==> src/rtl/barrel_rshift8_pipe.sv <==
// rtl/barrel_rshift8_pipe.sv - 3-stage pipelined 8-bit right barrel shifter (logical/arithmetic/rotate), valid/ready
// Optional: define RSHIFT_STICKY_EN to add the 'sticky' output (OR of bits shifted out in logical/arithmetic modes).
module barrel_rshift8_pipe #(
    parameter int WIDTH  = 8,
    parameter int STAGES = 3
) (
    input  logic             clk,
    input  logic             rst,
    input  logic [WIDTH-1:0] I,
    input  logic [2:0]       S,
    input  logic [1:0]       M,
    input  logic             in_valid,
    output logic             in_ready,
    output logic [WIDTH-1:0] O,
    output logic             out_valid,
`ifdef RSHIFT_STICKY_EN
    output logic             sticky,
`endif
    input  logic             out_ready
);

    // Stage shift distances: 4, 2, 1 for the 8-bit, 3-stage build.
    localparam int SH1 = 1 << (STAGES - 1);
    localparam int SH2 = SH1 >> 1;
    localparam int SH3 = SH2 >> 1;

    // Right shift by a fixed distance; mode 11 falls through to logical.
    function automatic logic [WIDTH-1:0] shr(input logic [WIDTH-1:0] d, input int n,
                                             input logic [1:0] m, input logic sign);
        logic [WIDTH-1:0] ones;
        ones = '1;
        case (m)
            2'b10:   shr = (d >> n) | (d << (WIDTH - n));
            2'b01:   shr = (d >> n) | (sign ? ~(ones >> n) : '0);
            default: shr = d >> n;
        endcase
    endfunction

`ifdef RSHIFT_STICKY_EN
    // OR of the bits that fall off the LSB end; rotate never loses bits.
    function automatic logic lost(input logic [WIDTH-1:0] d, input int n, input logic [1:0] m);
        logic [WIDTH-1:0] ones;
        ones = '1;
        lost = (m == 2'b10) ? 1'b0 : |(d & ~(ones << n));
    endfunction
`endif

    logic             adv;
    logic             v1, v2;
    logic [WIDTH-1:0] d1, d2;
    logic [1:0]       s1;
    logic             s2;
    logic [1:0]       m1, m2;
    logic             sg1, sg2;
`ifdef RSHIFT_STICKY_EN
    logic             st1, st2;
`endif

    // Whole pipe advances together; bubbles are not collapsed.
    always_comb begin
        adv      = !out_valid || out_ready;
        in_ready = adv;
    end

    // Stage 1: capture on accept, shift by 4 when S[2]; keep sign of I for arithmetic fill.
    always_ff @(posedge clk) begin
        if (rst) begin
            v1  <= 1'b0;
            d1  <= '0;
            s1  <= '0;
            m1  <= '0;
            sg1 <= 1'b0;
`ifdef RSHIFT_STICKY_EN
            st1 <= 1'b0;
`endif
        end else if (adv) begin
            v1 <= in_valid;
            if (in_valid) begin
                d1  <= S[2] ? shr(I, SH1, M, I[WIDTH-1]) : I;
                s1  <= S[1:0];
                m1  <= M;
                sg1 <= I[WIDTH-1];
`ifdef RSHIFT_STICKY_EN
                st1 <= S[2] ? lost(I, SH1, M) : 1'b0;
`endif
            end
        end
    end

    // Stage 2: shift by 2 when the residual S[1] is set.
    always_ff @(posedge clk) begin
        if (rst) begin
            v2  <= 1'b0;
            d2  <= '0;
            s2  <= 1'b0;
            m2  <= '0;
            sg2 <= 1'b0;
`ifdef RSHIFT_STICKY_EN
            st2 <= 1'b0;
`endif
        end else if (adv) begin
            v2 <= v1;
            if (v1) begin
                d2  <= s1[1] ? shr(d1, SH2, m1, sg1) : d1;
                s2  <= s1[0];
                m2  <= m1;
                sg2 <= sg1;
`ifdef RSHIFT_STICKY_EN
                st2 <= st1 | (s1[1] ? lost(d1, SH2, m1) : 1'b0);
`endif
            end
        end
    end

    // Stage 3: shift by 1 when S[0]; O only changes on valid results so it stays 0 until the first one.
    always_ff @(posedge clk) begin
        if (rst) begin
            out_valid <= 1'b0;
            O         <= '0;
`ifdef RSHIFT_STICKY_EN
            sticky    <= 1'b0;
`endif
        end else if (adv) begin
            out_valid <= v2;
            if (v2) begin
                O      <= s2 ? shr(d2, SH3, m2, sg2) : d2;
`ifdef RSHIFT_STICKY_EN
                sticky <= st2 | (s2 ? lost(d2, SH3, m2) : 1'b0);
`endif
            end
        end
    end

endmodule

==> config.mk <==
export PLATFORM = ihp-sg13g2
export DESIGN_NAME = barrel_rshift8_pipe
export DESIGN_NICKNAME = d
export VERILOG_FILES = /design/src/rtl/barrel_rshift8_pipe.sv
export SDC_FILE = /design/constraint.sdc
export NUM_CORES = 1
export LEC_CHECK = 0
export ABC_AREA = 1
export BUFFER_PORTS_ARGS = -buffer_cell sg13g2_buf_2
export CAP_MARGIN = 20
export CELL_PAD_IN_SITES_DETAIL_PLACEMENT = 1
export CELL_PAD_IN_SITES_GLOBAL_PLACEMENT = 2
export CORE_ASPECT_RATIO = 0.9
export CORE_MARGIN = 22
export CORE_UTILIZATION = 41
export CTS_BUF_LIST = sg13g2_buf_2
export DETAILED_ROUTE_END_ITERATION = 8
export GPL_TIMING_DRIVEN = 0
export PLACE_DENSITY_LB_ADDON = 0.1
export SYNTH_ARGS = -nofsm -noshare
export SYNTH_HDL_FRONTEND = slang
export SYNTH_SLANG_ARGS = --single-unit
==> constraint.sdc <==
create_clock -name clk -period 1.38 [get_ports clk]
set_input_delay 0.207 -clock clk [delete_from_list [all_inputs] [get_ports clk]]
set_output_delay 0.207 -clock clk [all_outputs]
set_load 0.02 [all_outputs]
==> results of run 1 <==
## cell type report
cell class	instances	area [µm²]	area share, %
clock buffers	9	81.6	2.04
repair buffers	37	316	7.88
plain buffers	11	163	4.08
clock inverters	4	21.8	0.543
multi-input cells	140	1250	31.1
flip-flops and latches	36	1760	44.0
inverters	25	152	3.80
tie cells	36	261	6.52
## synth_stat cells, drive strengths merged
| cell type | number | area, µm² |
|---|---|---|
| nor2b | 7 | 63.5 |
| a21oi | 49 | 445 |
| nand4 | 1 | 10.9 |
| nand2 | 16 | 127 |
| nand3 | 15 | 136 |
| nor2 | 7 | 50.8 |
| o21ai | 38 | 345 |
| tiehi | 1 | 7.26 |
| dfrbpq | 36 | 1760 |
| inv | 25 | 152 |
| buf | 11 | 163 |
| nand2b | 7 | 68.9 |
## cells by family (layout without fill, tap and decap cells)
family,Yosys count,count (layout)
buffers and inverters,36,86
and+or+nand+nor,53,53
AOI/OAI and AO/OA,87,87
other,1,36
DFF,36,36
## where the power goes
part	switching (mW)	internal [mW]
Combinational	0.135	0.0892
Clock	0.245	0.137
Sequential	0.0278	1.48
Total	0.408	1.71
## metrics by stage
step,power [mW],util [%]
floorplan,1.67,-
global route,2.20,50.9
global placement,1.74,48.6
finish,2.12,50.9
CTS,2.13,50.9
detailed placement,1.76,49.6
## worst paths after layout
| check | end | slack [ns] | cells past startpoint |
|---|---|---|---|
| worst max-delay path | O[2] | 0.38 | 7 |
| worst min-delay path | v2 | 0.1 | 2 |
| worst max register to register | O[2] | 0.38 | 7 |
| worst min register to register | sg2 | 0.30 | 2 |
## worst reg2reg max path, stage delays in order (launching register included)
cell,delay [ns]
dfrbpq_1,0.19
nand2b_2,0.07
nand2_2,0.15
inv_4,0.06
buf_8,0.07
buf_1,0.16
o21ai_1,0.09
a21oi_1,0.09
## metal layers
layer	GRT usage [%]	wire length, µm	up-vias
Metal5	0	0	-
Metal4	0	74	0
Metal3	8.74	2810	18
Metal2	15.1	3820	678
Metal1	-	-	881
## cells in the final DEF (no fill, tap or decap), drive strengths merged
master | netlist | final
inv | 25 | 29
nor2b | 7 | 7
nand3 | 15 | 15
buf | 11 | 57
nand2b | 7 | 7
tiehi | 1 | 36
dfrbpq | 36 | 36
nand2 | 16 | 16
o21ai | 38 | 38
a21oi | 49 | 49
nor2 | 7 | 7
nand4 | 1 | 1
## registers in the layout, indices dropped and copies added, names as in the netlist
name,count
v1,1
sg2,1
v2,1
s1,2
s2,1
d1,8
m1,2
out_valid,1
sg1,1
O,8
m2,2
d2,8
==> results.sh, run 1 <==
export IMPL_grt_pass1_vias=1764
export IMPL_cts_tree="done"
export IMPL_crit_required_ns=1.50
export IMPL_cpPeakStageDelay_ns=0.19
export IMPL_finalHoldViolations=0
export IMPL_drv_fanout=0
export IMPL_dp_hpwl_um=5430
export IMPL_htree_num_levels=3
export IMPL_grt_max_degree=9
export IMPL_grt_pass1_wl_um=11100
export IMPL_vdd_drop_max_v=0.00508
export IMPL_setup_tns_ns=0
export IMPL_antenna_found_initial=0
export IMPL_drv_cap=0
export IMPL_drtIter0Drc=66
export IMPL_rows=22
export IMPL_finClkSkew_ns=0.0120
export IMPL_outcome="completed"
export IMPL_path_clk_slew_ns=0.05
export IMPL_synth_compound_area_share_pct=23.7
export IMPL_ys_types=17
export IMPL_period_share_pct=72.6
export IMPL_syn_area_per_cell_um2=15.6
export IMPL_fin_nets=313
export IMPL_drtPass1Iterations=4
export IMPL_finalWorstPathRequiredPeriod_ns=1.00
export IMPL_path_delay_family="buffers and inverters"
export IMPL_p_leak_nw=230
export IMPL_critical_path_slowest_cell="dfrbpq_1"
export IMPL_finalNonFillerCells=298
export IMPL_crit_chain="nand2b_2 > nand2_2 > inv_4 > buf_8 > buf_1 > o21ai_1 > a21oi_1"
export IMPL_yosys_area_share_simple_pct=13.7
export IMPL_n_tap_cell=0
export IMPL_cts_setup_buffers=0
export IMPL_hold_buffers=0
export IMPL_critPathMaxFanout=8
export IMPL_die_w_um=139
export IMPL_p_per_area_nw_per_um2=528
export IMPL_nFillCells=572
export IMPL_wl_per_cell_um=22.5
export IMPL_post_cts_resized=0
export IMPL_area_growth_pct=20.2
export IMPL_coreArea_um2=7860
export IMPL_slew_violations=0
export IMPL_fmax_ghz=0.999
export IMPL_placed_cells=285
export IMPL_clk_path_buf_depth=2
export IMPL_cp_num_buf_inv=3
export IMPL_vias_per_cell=5.29
export IMPL_fin_hold_ws_ns=0.0985
export IMPL_crit_path_end_kind="flop"
export IMPL_wirelength_um=6710
export IMPL_rsz0062_at_grt="false"
export IMPL_reg2reg_from="out_valid"
export IMPL_clk_latency_ns=0.25
export IMPL_crit_type="reg -> reg"
export IMPL_hold_start="rst"
export IMPL_numCtsBuffers=9
export IMPL_io_buffer_count=26
export IMPL_overflow=0
export IMPL_cp_arrival_ns=1.12
export IMPL_place_area_um2=3900
export IMPL_hold_path_class="in -> reg"
export IMPL_seq_area_frac_synth_pct=52.9
export IMPL_synth_xor_area_share_pct=0
export IMPL_finalWorstSetupSlack_ns=0.379
export IMPL_grt_usage_pct=5.72
export IMPL_diodes=0
export IMPL_ant_nets=0
export IMPL_ys_warn_count=1
export IMPL_chipHeight_um=130
export IMPL_ios=27
export IMPL_remaining_drc_errors=0
export IMPL_clock_sinks=36
export IMPL_synth_comb_area_leader="compound AO/OA/AOI/OAI gates"
export IMPL_synthMuxAreaShare_pct=0
export IMPL_drive_gt1_share_pct=16.1
export IMPL_place_ws_ns=0.243
export IMPL_via_count=1577
export IMPL_start_util_pct=42.4
export IMPL_timing_critical_path_from="out_valid"
export IMPL_crit_path_start_kind="flop"
export IMPL_worst_slew_pin_slew_ns=0.219
export IMPL_ys_ff_latch=36
export IMPL_synth_cells=213
export IMPL_max_slew_margin_pct=91.3
export IMPL_synth_area_um2=3330
export IMPL_fin_area_um2=4010
export IMPL_root_buffer="buf_2"
export IMPL_gp_congestion=0.494
export IMPL_die_area_um2=18000
export IMPL_setup_viol=0
Power figures use the tool's default switching activity.
==> run 2, diff against run 1 <==
CORE_UTILIZATION = 38   (was 41)
clock period = 1 ns   (was 1.38 ns; I/O delays follow)
==> run 2 against run 1 <==
  * First-iteration DRC count decreased by 12%
  * Clock power grew 37%
  * Via count up 0.38%
  * Fmax increased by 9.1%
  * Core utilization decreased by 3.1 points
  * Design area is 2.2% higher
  * Register-to-register slack worse by 0.30 ns
==> results.sh, run 2 (same netlist as run 1, synthesis figures left out) <==
export IMPL_outcome="completed"
export IMPL_drtIter0Drc=58
export IMPL_fmax_ghz=1.09
export IMPL_most_common_layout_cells="a21oi_1 (49), buf_2 (39), o21ai_1 (38)"
export IMPL_chipHeight_um=133
export IMPL_setup_viol=0
export IMPL_crit_chain="nand2b_2 > nand2_2 > inv_4 > buf_8 > buf_2 > o21ai_1 > a21oi_1"
export IMPL_clock_sinks=36
export IMPL_placed_cells=285
export IMPL_multi_input_area_um2=1250
export IMPL_crit_path_end_kind="flop"
export IMPL_p_per_area_nw_per_um2=714
export IMPL_root_buffer="buf_2"
export IMPL_finalWorstPathRequiredPeriod_ns=0.918
export IMPL_ant_nets=0
export IMPL_cts_tree="done"
export IMPL_critical_path_slowest_cell="dfrbpq_1"
export IMPL_swShare_pct=19.0
export IMPL_grt_pass1_vias=1683
export IMPL_finalHoldViolations=0
export IMPL_grt_max_degree=9
export IMPL_overflow=0
export IMPL_finalNonFillerCells=305
export IMPL_total_power_mw=2.92
export IMPL_p_sw_uw=556
export IMPL_drv_cap=0
export IMPL_wl_per_cell_um=21.9
export IMPL_via_count=1583
export IMPL_cp_arrival_ns=1.05
export IMPL_diodes=0
export IMPL_p_leak_nw=267
export IMPL_post_route_util_pct=47.8
export IMPL_seq_power_share_pct=71.2
export IMPL_drive_gt1_share_pct=17.7
export IMPL_wirelength_um=6680
export IMPL_crit_required_ns=1.13
export IMPL_start_util_pct=39.0
export IMPL_cp_num_buf_inv=3
export IMPL_biggestRegsByFlops="O x8, d1 x8, d2 x8"
export IMPL_io_buffer_count=26
export IMPL_drtPass1Iterations=4
export IMPL_cpPeakStageDelay_ns=0.20
export IMPL_fin_hold_ws_ns=0.0322
export IMPL_path_delay_family="buffers and inverters"
export IMPL_metal2Wirelength_um=3780
export IMPL_vias_per_cell=5.19
export IMPL_wl_metal4_um=2
export IMPL_crit_type="reg -> reg"
export IMPL_area_growth_pct=22.8
export IMPL_rsz0062_at_grt="false"
export IMPL_comb_power_share_pct=10.9
export IMPL_drv_fanout=0
export IMPL_rows=23
export IMPL_finClkSkew_ns=0.0113
export IMPL_vdd_drop_max_v=0.00448
export IMPL_internal_power_mw=2.37
export IMPL_antenna_found_initial=0
export IMPL_dp_hpwl_um=5290
export IMPL_n_tap_cell=0
export IMPL_clk_latency_ns=0.25
export IMPL_clk_path_buf_depth=2
export IMPL_htree_num_levels=3
export IMPL_remaining_drc_errors=0
export IMPL_slew_violations=0
export IMPL_coreArea_um2=8550
export IMPL_ios=27
export IMPL_worst_slew_pin_slew_ns=0.198
export IMPL_numCtsBuffers=9
export IMPL_nFillCells=626
export IMPL_critPathMaxFanout=8
export IMPL_die_area_um2=19000
export IMPL_dr_wl_metal3_um=2890
export IMPL_max_slew_margin_pct=92.1
export IMPL_period_share_pct=91.8
export IMPL_path_clk_slew_ns=0.06
export IMPL_grt_pass1_wl_um=10400
export IMPL_regArea_um2=1760
export IMPL_setup_tns_ns=0
export IMPL_gp_congestion=0.505
export IMPL_final_common_cell="a21oi_1"
export IMPL_grt_usage_pct=5.07
export IMPL_crit_path_start_kind="flop"
export IMPL_hold_path_class="in -> reg"
export IMPL_fin_nets=320
export IMPL_die_w_um=143
export IMPL_clock_power_share_pct=17.9
==> run 2: cell count changes in the layout (fill, tap and decap cells not counted), sizes merged <==
| cell | delta |
|---|---|
| buf | +7 |
==> run 2: cell type report <==
class	instances	share of cell area [%]
Buffer	11	3.99
Timing Repair Buffer	44	9.84
Multi-Input combinational cell	140	30.5
Inverter	25	3.72
Clock buffer	9	1.99
Clock inverter	4	0.532
Sequential cell	36	43.1
Tie cell	36	6.38
==> run 2: per-layer routing <==
layer / part of all wire [%] / GRT usage, %
Metal5: 0 / 0
Metal4: 0.030 / 0
Metal3: 43 / 7.93
Metal2: 57 / 12.9
==> run 2: power by group through the flow <==
stage	Sequential, mW	Clock, mW	Combinational, mW
floorplan	2.11	0	0.194
global placement	2.11	0	0.294
detailed placement	2.11	0	0.308
CTS	2.08	0.548	0.313
global route	2.08	0.611	0.359
finish	2.08	0.523	0.319
==> run 2: path summary, 6_finish.rpt <==
check	from	to	slack, ns	cells past startpoint
worst max-delay path	out_valid	d2[6]	0.08	7
worst min-delay path	rst	out_valid	0.03	2
worst max register to register	out_valid	d2[6]	0.08	7
worst min register to register	O[5]	O[5]	0.29	2
==> run 2: what timing repair did <==
action	4_1_cts	5_1_grt
setup buffers	2	5
pin swaps	1	4
cloned	0	0
resized for setup	2	7
hold buffers	0	0
setup endpoints to repair	10	16
==> run 2: per-stage QoR <==
| step | worst slack (ns) | area [µm²] |
|---|---|---|
| CTS | 0.0135 | 4020 |
| floorplan | 0.145 | 3590 |
| global placement | 0.0913 | 3820 |
| finish | 0.0824 | 4090 |
| global route | 0.00734 | 4090 |
| detailed placement | -0.0927 | 3900 |
